==> src/rtl/pipe_mon_pkg.sv <==
// pipe_mon_pkg: shared types and defaults for the pipelined-datapath run monitor.
//   state_t     : sequencer states IDLE -> RESET -> RUN -> DONE
//   CNT_W       : width of the cycle, reset and stall counters
//   DEF_*       : default parameter values used by pipe_run_monitor
//   sat_inc     : saturating increment for CNT_W-wide counters
package pipe_mon_pkg;
  typedef enum logic [1:0] {IDLE, RESET, RUN, DONE} state_t;
  localparam int CNT_W           = 32;
  localparam int DEF_PC_W        = 32;
  localparam int DEF_RST_CYCLES  = 1;
  localparam int DEF_RUN_CYCLES  = 10;
  localparam int DEF_STALL_LIMIT = 4;
  localparam int DEF_TRACE_DEPTH = 16;
  function automatic logic [CNT_W-1:0] sat_inc(input logic [CNT_W-1:0] v);
    return (&v) ? v : v + 1'b1;
  endfunction
endpackage

==> src/rtl/pipe_mon_trace_buf.sv <==
// pipe_mon_trace_buf: circular PC trace, oldest entry overwritten once full.
//   i_clk, i_rst (sync, active-low) : clock and reset of pointer/count
//   i_clr                           : clear pointer and count (new run)
//   i_we, i_pc                      : write one PC at the write pointer
//   i_rd_idx                        : read index, 0 = oldest valid entry
//   o_rd_pc                         : combinational read data, 0 past the valid range
//   o_count                         : valid entries, saturates at DEPTH
module pipe_mon_trace_buf
  import pipe_mon_pkg::*;
#(
  parameter int PC_W  = DEF_PC_W,
  parameter int DEPTH = DEF_TRACE_DEPTH
) (
  input  logic                       i_clk,
  input  logic                       i_rst,
  input  logic                       i_clr,
  input  logic                       i_we,
  input  logic [PC_W-1:0]            i_pc,
  input  logic [$clog2(DEPTH)-1:0]   i_rd_idx,
  output logic [PC_W-1:0]            o_rd_pc,
  output logic [$clog2(DEPTH):0]     o_count
);
  localparam int AW = $clog2(DEPTH);
  logic [PC_W-1:0] r_mem [DEPTH];
  logic [AW-1:0]   r_wr_ptr;
  logic [AW:0]     r_count;
  logic [AW-1:0]   w_rd_addr;
  // Storage carries no reset so it can map onto RAM; reads are masked by r_count.
  always_ff @(posedge i_clk)
    if (i_we) r_mem[r_wr_ptr] <= i_pc;
  always_ff @(posedge i_clk) begin
    if (!i_rst || i_clr) begin
      r_wr_ptr <= '0;
      r_count  <= '0;
    end else if (i_we) begin
      r_wr_ptr <= r_wr_ptr + 1'b1;
      r_count  <= (r_count == (AW+1)'(DEPTH)) ? r_count : r_count + 1'b1;
    end
  end
  // Oldest entry sits count slots behind the write pointer; a full buffer wraps to the pointer itself.
  assign w_rd_addr = r_wr_ptr - r_count[AW-1:0] + i_rd_idx;
  assign o_rd_pc   = ({1'b0, i_rd_idx} < r_count) ? r_mem[w_rd_addr] : '0;
  assign o_count   = r_count;
endmodule

==> src/rtl/pipe_run_monitor.sv <==
// pipe_run_monitor: reset/run sequencer and PC monitor for the pipelined datapath.
//   i_clk, i_rst (sync, active-low)        : clock and reset
//   i_start                                : pulse, begins reset+run from IDLE or DONE
//   i_pc_in                                : datapath PC, sampled every RUN cycle
//   o_core_rst                             : active-high datapath reset (IDLE, RESET)
//   o_running / o_done                     : in RUN / in DONE
//   o_halted / o_timeout                   : sticky PC-stall halt / cycle budget exhausted
//   o_cycle_cnt                            : RUN cycles elapsed, saturating
//   i_trace_rd_idx, o_trace_rd_pc          : trace read port, index 0 = oldest
//   o_trace_count                          : valid trace entries
// Macro PIPE_MON_TRACE_EN builds the trace buffer; without it the trace outputs read 0.
module pipe_run_monitor
  import pipe_mon_pkg::*;
#(
  parameter int PC_W        = DEF_PC_W,
  parameter int RST_CYCLES  = DEF_RST_CYCLES,
  parameter int RUN_CYCLES  = DEF_RUN_CYCLES,
  parameter int STALL_LIMIT = DEF_STALL_LIMIT,
  parameter int TRACE_DEPTH = DEF_TRACE_DEPTH
) (
  input  logic                             i_clk,
  input  logic                             i_rst,
  input  logic                             i_start,
  input  logic [PC_W-1:0]                  i_pc_in,
  output logic                             o_core_rst,
  output logic                             o_running,
  output logic                             o_done,
  output logic                             o_halted,
  output logic                             o_timeout,
  output logic [CNT_W-1:0]                 o_cycle_cnt,
  input  logic [$clog2(TRACE_DEPTH)-1:0]   i_trace_rd_idx,
  output logic [PC_W-1:0]                  o_trace_rd_pc,
  output logic [$clog2(TRACE_DEPTH):0]     o_trace_count
);
  state_t           r_state, w_state_nx;
  logic [CNT_W-1:0] r_rst_cnt, r_cycle_cnt, r_stall_cnt, w_stall_nx;
  logic [PC_W-1:0]  r_prev_pc;
  logic             r_halted, r_timeout;
  logic             w_run, w_start_seq, w_halt_hit, w_to_hit;
  always_comb begin
    w_run       = r_state == RUN;
    w_start_seq = i_start && (r_state == IDLE || r_state == DONE);
    // A zero cycle count marks the first RUN cycle, which has no previous PC to compare.
    w_stall_nx  = (r_cycle_cnt != '0 && i_pc_in == r_prev_pc) ? r_stall_cnt + 1'b1 : '0;
    w_halt_hit  = w_run && w_stall_nx == CNT_W'(STALL_LIMIT - 1);
    w_to_hit    = w_run && (RUN_CYCLES != 0) && r_cycle_cnt == CNT_W'(RUN_CYCLES - 1);
    w_state_nx  = w_start_seq                                 ? RESET :
                  (r_state == RESET && r_rst_cnt == CNT_W'(1)) ? RUN   :
                  (w_halt_hit || w_to_hit)                     ? DONE  : r_state;
  end
  always_ff @(posedge i_clk) begin
    if (!i_rst) r_state <= IDLE;
    else        r_state <= w_state_nx;
  end
  always_ff @(posedge i_clk) begin
    if (!i_rst || w_start_seq) begin
      r_rst_cnt   <= i_rst ? CNT_W'(RST_CYCLES) : '0;
      r_cycle_cnt <= '0;
      r_stall_cnt <= '0;
      r_prev_pc   <= '0;
      r_halted    <= 1'b0;
      r_timeout   <= 1'b0;
    end else begin
      if (r_state == RESET) r_rst_cnt <= r_rst_cnt - 1'b1;
      if (w_run) begin
        r_cycle_cnt <= sat_inc(r_cycle_cnt);
        r_stall_cnt <= w_stall_nx;
        r_prev_pc   <= i_pc_in;
        r_halted    <= r_halted | w_halt_hit;
        r_timeout   <= r_timeout | w_to_hit;
      end
    end
  end
  assign o_core_rst  = r_state == IDLE || r_state == RESET;
  assign o_running   = w_run;
  assign o_done      = r_state == DONE;
  assign o_halted    = r_halted;
  assign o_timeout   = r_timeout;
  assign o_cycle_cnt = r_cycle_cnt;
`ifdef PIPE_MON_TRACE_EN
  pipe_mon_trace_buf #(
    .PC_W (PC_W),
    .DEPTH(TRACE_DEPTH)
  ) u_trace (
    .i_clk   (i_clk),
    .i_rst   (i_rst),
    .i_clr   (w_start_seq),
    .i_we    (w_run),
    .i_pc    (i_pc_in),
    .i_rd_idx(i_trace_rd_idx),
    .o_rd_pc (o_trace_rd_pc),
    .o_count (o_trace_count)
  );
`else
  logic w_unused_idx;
  assign w_unused_idx  = ^i_trace_rd_idx;
  assign o_trace_rd_pc = '0;
  assign o_trace_count = '0;
`endif
endmodule

==> config.mk <==
export PLATFORM = asap7
export DESIGN_NAME = pipe_run_monitor
export DESIGN_NICKNAME = d
export VERILOG_FILES = /design/src/rtl/pipe_mon_pkg.sv /design/src/rtl/pipe_mon_trace_buf.sv /design/src/rtl/pipe_run_monitor.sv
export SDC_FILE = /design/constraint.sdc
export NUM_CORES = 1
export LEC_CHECK = 0
export ABC_AREA = 0
export BUFFER_PORTS_ARGS = -buffer_cell BUFx2_ASAP7_75t_R
export CAP_MARGIN = 10
export CELL_PAD_IN_SITES_DETAIL_PLACEMENT = 0
export CELL_PAD_IN_SITES_GLOBAL_PLACEMENT = 1
export CORE_UTILIZATION = 30
export CORNER = BC
export CTS_CLUSTER_SIZE = 30
export DETAILED_ROUTE_END_ITERATION = 16
export PLACE_DENSITY = 0.65
export SYNTH_ARGS = -nofsm -noshare
export SYNTH_HDL_FRONTEND = slang
export SYNTH_SLANG_ARGS = --single-unit
==> constraint.sdc <==
# times in ps, capacitances in fF
create_clock -name i_clk -period 345 [get_ports i_clk]
set_input_delay 0 -clock i_clk [delete_from_list [all_inputs] [get_ports i_clk]]
set_output_delay 0 -clock i_clk [all_outputs]
set_load 2 [all_outputs]
## Word-level counts from Yosys, hierarchy flattened

Index checks and enable logic that the tools add are counted.

- Register bits: 132
- Output and inout port bits: 74
- Logic and storage cells: 47

- Add/sub/neg operators: 3
- Equal/unequal tests: 7
- Mux-type cells: 7
- Bitwise logic cells: 4
- Reductions and logical operators: 18

Operator list:

| kind | count |
|---|---|
| $mux W32 | 3 |
| $add A32 B1 Y32 const B | 2 |
| $eq A32 B1 Y1 const B | 1 |
| $eq A32 B2 Y1 const B | 1 |
| $eq A32 B32 Y1 | 1 |
| $eq A32 B4 Y1 const B | 1 |
| $reduce_and A32 Y1 | 1 |
| $reduce_bool A32 Y1 | 1 |
| $sub A32 B1 Y32 const B | 1 |
| $logic_and A1 B1 Y1 | 5 |
| $eq A2 B2 Y1 const B | 2 |
| $logic_or A1 B1 Y1 | 4 |
| $mux W2 | 2 |
| $reduce_bool A2 Y1 | 2 |
| $reduce_bool A3 Y1 | 1 |
| $eq A2 B1 Y1 const B | 1 |
| $logic_not A2 Y1 | 1 |
| $mux W1 | 2 |
| $not A1 Y1 | 2 |
| $or A1 B1 Y1 | 2 |
| $reduce_and A2 Y1 | 1 |
| $reduce_or A2 Y1 | 1 |
| $logic_not A1 Y1 | 1 |

## Depth between registers and ports, before layout

Gate-level depths: netlist of run 1.

- Word-level depth: 9
- Gate-level depth with buffers: 12

## Worst setup path after synthesis of run 1

No wires, ideal clock.

- Kind: register -> register
- Start: register r_stall_cnt[1]
- End: register r_state[0]
- Library setup time: 15.2 ps
- Arrival: 290.6 ps
- Data required time: 329.8 ps
- Path slack: 39.3 ps
- Cell stages (with the launch flop): 11
- Cells stage by stage: DFFHQNx1 > OR5x1 > BUFx6f > OR4x1 > BUFx6f > OR4x1 > XNOR2x2 > AND4x1 > AND4x1 > AND5x1 > OA211x2

- Longest elaborated chain between the ends: 6

RTL lines:

| what | line | RTL |
|---|---|---|
| start: declaration | pipe_run_monitor.sv:36 | `logic [CNT_W-1:0] r_rst_cnt, r_cycle_cnt, r_stall_cnt, w_stall_nx;` |
| start signal: assignment | pipe_run_monitor.sv:67 | `r_stall_cnt <= w_stall_nx;` |
| $add A32 B1 Y32 | pipe_run_monitor.sv:44 | `w_stall_nx = (r_cycle_cnt != '0 && i_pc_in == r_prev_pc) ? r_stall_cnt + 1'b1 : '0;` |
| $mux W32 | pipe_run_monitor.sv:44 |  |
| $eq A32 B2 Y1 | pipe_run_monitor.sv:45 | `w_halt_hit = w_run && w_stall_nx == CNT_W'(STALL_LIMIT - 1);` |
| $logic_and A1 B1 Y1 | pipe_run_monitor.sv:45 |  |
| $logic_or A1 B1 Y1 | pipe_run_monitor.sv:49 | `(w_halt_hit \|\| w_to_hit) ? DONE : r_state;` |
| $reduce_bool A3 Y1 (no line) | -- |  |
| end signal: assignment | pipe_run_monitor.sv:53 | `else r_state <= w_state_nx;` |
| end: declaration | pipe_run_monitor.sv:35 | `state_t r_state, w_state_nx;` |

No other way between the ends.
A chain may end at the register's enable or synchronous reset.

## Worst setup path in the final report of run 1

- Start: register r_stall_cnt[8]
- End: register r_state[0]

The elaborated chain is that of the path after synthesis.

==> summary.txt, run 1 <==
Min path
  • Worst Hold Class: in -> reg
  • Hold path cells: 6

Power
  • Pleak: about 85 nW
  • Pwr dens: 12350 nW/um^2
  • Worst vdd ir: 4.132 mV
  • Final Power: 1.566 mW

STA
  • Max frequency: 3112 MHz
  • Slew headroom: 45.26%
  • Count of final max-slew check failures: 0
  • Minimum clock period: 321.3 ps
  • Final setup viols: 0
  • Clk_skew: 4.839 ps
  • RSZ-0062 raised after global routing: false
  • Final worst-path cycle share: 93.13%
  • Final setup TNS: 0 ps
  • Worst slew pin tran: around 180 ps
  • Endpoints failing hold: 0

Setup path
  • Crit path buf inv count: 1
  • Cells on worst reg2reg path: 9
  • Most common cell type on the critical path: OR4x1
  • Worst path max stage delay: 48 ps
  • Crit path depth: 9
  • CP startpoint kind: register
  • Critical-path maximum fanout: 8
  • Worst Path Arrival: approximately 370 ps
  • Critical path required time: ~400 ps
  • R2R setup slack: approximately 24 ps
  • Crit path max-delay family: simple AND/OR/NAND/NOR gates
  • Crit path cell chain: OR4x1, OR4x1, OR4x1, XNOR2x2, AND4x1, AND4x1, AND5x1, OA211x2, BUFx2
  • Crit end category: register
  • Critical-path top delay cell: OR4x1
  • Crit path kind: reg -> reg

Yosys
  • Mapped Area: 103.8 um^2
  • Yosys top cell by area: DFFHQNx1
  • Yosys cell types: 35
  • Most instantiated library cell after synthesis: DFFHQNx1
  • Synth area leaders: DFFHQNx1, XNOR2x2, OA21x2, BUFx2, OA211x2
  • Synth cell count leaders: DFFHQNx1, BUFx2, INVx1
  • Ys async rst share: 0%
  • Top FF cell, synth: DFFHQNx1
  • Synthesized flop and latch total: around 130
  • Syn. warnings: 1
  • Sequential share of the synthesized area: 37.10%
  • Cells after Synth: 799
  • Area fraction of the dominant cell type after synthesis: roughly 37%
  • Syn Area/Cell: 0.1299 um^2

Die
  • Core box area: 340.1 um^2
  • DIE AREA: 424.2 um^2
  • Die Y: 20.60 um
  • Initial Util: 30.51%
  • Die width: between 20 and 25 um
  • I/O pin cnt: roughly 110
  • FP Rows: 68

Clock network
  • Post-CTS setup buffer count: 0
  • Clock Latency Late Sink: 63 ps
  • CTS clock-pin slew for the worst setup and hold paths: 12 ps
  • Number of CTS-inserted buffers: 17
  • CTS max path bufs: 2
  • CTS tree: done
  • H-Tree Depth: 4
  • # clock sinks: 132
  • Root Driver: BUFx4

Final layout
  • Area growth from synthesis to layout: 22.26%
  • Fraction of layout instances using a drive strength above 1: 47.30%
  • Multi-input logic area: 56.92 um^2
  • Register area: 38.49 um^2
  • Nets@finish: 1045
  • Fill count: 1684
  • Diodes inserted: 0

Placed design
  • Post-DP HPWL: 1.465 mm
  • PortBufs: 71
  • Placer Congestion: 0.5443

Drt
  • Vias: 7546
  • DR WL/cell: 1.881 um
  • Post-DRT Antenna Nets: 0
  • WL final: 2.172 mm
  • Vias per cell: ~6.5
  • First DRT Iteration DRCs: roughly 190
  • DRT Pass-1 Iters: 3
  • DRC viols: 0

Global routing
  • Number of global-route vias before repair: 7321
  • Largest net degree at the start of global routing: 86
  • GRT Total Usage: 6.260%
  • First-pass GRT wire length: 3.488 mm
  • GRT overflow: 0

Flow run
  • Max Cap Viol: 0

Status
  • Outcome: complete, no violations
## path summary, 6_finish.rpt
check / startpoint / to
hold / removal: i_rst / r_rst_cnt[1]
setup reg to reg: r_stall_cnt[8] / r_state[0]
hold reg to reg: r_stall_cnt[15] / r_stall_cnt[15]
setup / recovery: r_stall_cnt[8] / r_state[0]
## power breakdown
part | total [mW] | switching (mW) | internal, mW
sequential | 0.635 | 0.0208 | 0.614
clock | 0.694 | 0.274 | 0.420
combinational | 0.238 | 0.101 | 0.136
total | 1.57 | 0.396 | 1.17
## metal layers
metal  share of wire (%)  routed length (um)  track usage [%]
M4                   5.4                 118            2.040
M2                    44                 946            14.40
M5                   3.3                  71            1.775
M6                     0                   0                0
M3                    48                1036            12.29
M7                     0                   0                0
## repair_timing
action                    CTS  global route
hold endpoints to repair   56             0
resized for setup           0             0
hold buffers              137             0
## sequential cells by signal, summed over array words and instances, names as in the netlist
name,count
r_prev_pc,32
r_stall_cnt,32
o_cycle_cnt,32
r_state,2
o_timeout,1
o_halted,1
r_rst_cnt,32
## cells by family after synthesis
group	Yosys count	synth area share, %
compound gates	147	15.99
simple gates	317	28.46
other cells	1	0.04216
flops	132	37.10
xor+xnor	67	10.36
buf+inv	135	8.052
## stage by stage
step                std cells  setup slack [ps]  utilization (%)  hold WS, ps  area (um^2)
CTS                      1155             23.23            37.30       0.9067        126.8
global placement          986             34.31            32.53        18.49        110.6
finish                   1155             23.69            37.30        3.612        126.8
global route             1155             14.33            37.30        1.909        126.8
floorplan                 835             39.25                -      -0.5375        105.3
detailed placement        986             33.68            32.53        17.80        110.6
## final cells by class
type                            count  share of cell area, %
Tap cell                          136                  3.126
Sequential cell                   132                  30.34
Timing Repair Buffer              228                  13.43
Inverter                           59                  2.034
Clock buffer                       23                  3.862
Clock inverter                      9                  1.057
Tie cell                           37                  1.276
Multi-Input combinational cell    531                  44.87
## worst min-delay path: cells and delay by family
kind          cells  cell delay [ps]
simple gates      1               11
buf+inv           5               66
## cells in the final DEF (no fill, tap or decap), types with 3 or more instances in the layout
master    netlist  final
AND4x1         24     24
AOI211x1        4      4
XOR2x2         10     10
INVx6           0      3
DFFHQNx1      132    132
TIELOx1         1     37
AND3x1         56     56
AND5x1         10     10
OAI21x1        13     13
AO21x1         15     15
BUFx10          0     16
AOI21x1        10     10
BUFx2          72    209
NOR3x1          5      5
XNOR2x2        57     57
INVx1          59     59
OR5x1          12     12
OR4x1          19     19
OA211x2        43     43
OA21x2         54     54
BUFx3           1     18
OR3x1          37     37
NOR2x1         46     46
AND2x2         39     39
NAND2x1        52     51
OR2x2          13     13
Power figures use the tool's default switching activity.
==> inputs of run 2 (changes only) <==
--- a/config.mk
+++ b/config.mk
@@ -8,13 +8,11 @@
 export ABC_AREA = 0
 export BUFFER_PORTS_ARGS = -buffer_cell BUFx2_ASAP7_75t_R
 export CAP_MARGIN = 10
-export CELL_PAD_IN_SITES_DETAIL_PLACEMENT = 0
-export CELL_PAD_IN_SITES_GLOBAL_PLACEMENT = 1
 export CORE_UTILIZATION = 30
 export CORNER = BC
 export CTS_CLUSTER_SIZE = 30
 export DETAILED_ROUTE_END_ITERATION = 16
-export PLACE_DENSITY = 0.65
+export PLACE_DENSITY = 0.56
 export SYNTH_ARGS = -nofsm -noshare
 export SYNTH_HDL_FRONTEND = slang
 export SYNTH_SLANG_ARGS = --single-unit
==> run 2 against run 1 <==
  * Non-clock buffer count fell by 2
  * Highest routed layer unchanged
  * Critical path type unchanged
  * Global-route usage barely moved
  * Flip-flop and latch count did not move
==> summary.txt, run 2 (synthesis gave the netlist of run 1 again) <==
Status
  • Outcome: complete, no violations (unchanged)

Clock network
  • Post-CTS setup buffer count: 0 (unchanged)
  • H-Tree Depth: 4 (unchanged)
  • CTS max path bufs: 2 (unchanged)
  • Number of CTS-inserted buffers: 17 (unchanged)
  • Root Driver: BUFx4 (unchanged)
  • CTS clock-pin slew for the worst setup and hold paths: 12 ps (about the same)
  • CTS tree: done (unchanged)
  • # clock sinks: 132 (unchanged)
  • Clock Latency Late Sink: 65 ps (was 63 ps)

Setup path
  • Crit path buf inv count: 1 (unchanged)
  • Critical-path maximum fanout: 6 (was 8)
  • Crit path kind: reg -> reg (unchanged)
  • Crit path max-delay family: simple AND/OR/NAND/NOR gates (unchanged)
  • Worst Path Arrival: 366 ps (was 374 ps)
  • Crit end category: register (unchanged)
  • FF-to-FF End: r_state[0] (unchanged)
  • Crit path cell chain: OR4x1, OR4x1, BUFx3, OR3x2, XOR2x2, AOI211x1, AND4x1, AND5x1, OA211x2 (was OR4x1, OR4x1, OR4x1, XNOR2x2, AND4x1, AND4x1, AND5x1, OA211x2, BUFx2)
  • Critical-path top delay cell: DFFHQNx1 (was OR4x1)
  • Cells on worst reg2reg path: 9 (unchanged)
  • Reg2reg start: r_stall_cnt[8] (unchanged)
  • Critical path required time: 398 ps (about the same)
  • Origin of the worst setup path: r_stall_cnt[8] (unchanged)
  • R2R setup slack: 33 ps (was 24 ps)
  • CP startpoint kind: register (unchanged)
  • Worst path max stage delay: 47 ps (was 48 ps)
  • Most common cell type on the critical path: OR4x1 (unchanged)

STA
  • Endpoints failing hold: 0 (unchanged)
  • Worst slew pin tran: 208.7 ps (was 175.2 ps)
  • Count of final max-slew check failures: 0 (unchanged)
  • Final setup viols: 0 (unchanged)
  • Final worst-path cycle share: 90.54% (was 93.13%)
  • Max frequency: 3201 MHz (was 3112 MHz)
  • Slew headroom: 34.78% (was 45.26%)
  • Final setup TNS: 0 ps (unchanged)
  • Minimum clock period: 312.4 ps (was 321.3 ps)
  • RSZ-0062 raised after global routing: false (unchanged)
  • Clk_skew: 5.864 ps (was 4.839 ps)

Power
  • Worst vdd ir: 4.587 mV (was 4.132 mV)
  • Pwr dens: 12990 nW/um^2 (was 12350 nW/um^2)
  • Pleak: 86.12 nW (was 85.40 nW)

Global routing
  • Number of global-route vias before repair: 7447 (was 7321)
  • Largest net degree at the start of global routing: 86 (unchanged)
  • GRT Total Usage: 6.236% (was 6.260%)
  • GRT overflow: 0 (unchanged)
  • First-pass GRT wire length: 3.494 mm (was 3.488 mm)

Min path
  • Worst Hold Class: in -> reg (unchanged)
  • Hold path cells: 6 (unchanged)
  • Hold EP: r_prev_pc[21] (was r_rst_cnt[1])
  • Min-delay src: i_pc_in[21] (was i_rst)

Drt
  • DR WL/cell: 1.849 um (was 1.881 um)
  • DRT Pass-1 Iters: 3 (unchanged)
  • Vias per cell: 6.642 (was 6.533)
  • WL final: 2.132 mm (was 2.172 mm)
  • First DRT Iteration DRCs: 194 (was 186)
  • Post-DRT Antenna Nets: 0 (unchanged)
  • DRC viols: 0 (unchanged)
  • Vias: 7658 (was 7546)

Placed design
  • Placed cell area: 110.5 um^2 (was 110.6 um^2)
  • Placer Congestion: 0.5411 (was 0.5443)
  • Post-DP HPWL: 1.423 mm (was 1.465 mm)
  • PortBufs: 71 (unchanged)

Die
  • Die Y: 20.60 um (unchanged)
  • Core box area: 340.1 um^2 (unchanged)
  • DIE AREA: 424.2 um^2 (unchanged)
  • Initial Util: 30.51% (unchanged)
  • I/O pin cnt: 113 (unchanged)
  • Die width: 20.60 um (unchanged)
  • FP Rows: 68 (unchanged)

Final layout
  • Most common cell after layout, fill and taps aside: BUFx2 (unchanged)
  • Commonest non-fill, non-tap cells in the layout: BUFx2, DFFHQNx1, INVx1 (unchanged)
  • Area growth from synthesis to layout: 22.96% (was 22.26%)
  • Fraction of layout instances using a drive strength above 1: 47.20% (was 47.30%)
  • Nets@finish: 1043 (was 1045)
  • Post-route cell area: 127.6 um^2 (was 126.8 um^2)
  • Diodes inserted: 0 (unchanged)

Flow run
  • Max Cap Viol: 0 (unchanged)
-- run 2: changes by cell type in the layout (fill, tap and decap cells not counted) --
cell and change:
CKINVDCx5p33 -1, CKINVDCx6p67 +1, BUFx12 +1, INVx6 -1
BUFx2 -1, BUFx6f +1, INVx5 -1, BUFx24 +2
BUFx3 -3
-- run 2: final cells by class --
type	instances	area (um^2)
clock inverter	7	1.152
fill	1597	212.5
tie	37	1.618
sequential	132	38.49
multi-input combinational	531	56.92
tap	136	3.966
inverter	59	2.581
clock buffer	25	5.934
timing repair buffer	226	16.91
-- run 2: worst max-delay path by stage --
stage	endpoint	slack (ps)	cells past startpoint
final	r_state[0]	33	9
after global routing	r_state[0]	25	9
after CTS	r_state[0]	36	9
after detailed placement	r_state[0]	31	9
after global placement	r_state[0]	33	9
after floorplan	r_state[0]	39	10
-- run 2: per-layer routing --
layer  global-route usage (%)  vias to the layer above  wire length (um)
M1                          -                     3103                 -
M2                      14.37                     4180               927
M3                      11.96                      291              1004
M4                      2.067                       84               124
M5                      2.069                        0                76
M6                          0                        0                 0
M7                          0                        -                 0
-- run 2: worst min-delay path, delay by kind of cell --
kind | cells | cell delay, ps
AOI/OAI and AO/OA | 1 | 20
buffers and inverters | 5 | 61
-- run 2: what timing repair did --
action | in CTS | in global routing
resized for setup | 0 | 0
hold endpoints to repair | 48 | 0
hold buffers | 137 | 0
-- run 2: through the flow --
step / util, % / setup WS [ps] / total power, mW / hold slack, ps / instances
finish: 37.52 / 32.63 / 1.657 / 6.330 / 1153
global route: 37.52 / 24.64 / 1.697 / 3.696 / 1153
CTS: 37.52 / 36.13 / 1.665 / 4.186 / 1153
detailed placement: 32.49 / 31.39 / 0.8613 / 17.93 / 984
global placement: 32.49 / 32.52 / 0.8612 / 18.11 / 984
floorplan: - / 39.25 / 0.8435 / -0.5375 / 835
-- run 2: report_power, final --
part	switching, mW	internal, mW
Sequential	0.0208	0.614
Clock	0.274	0.509
Combinational	0.102	0.138
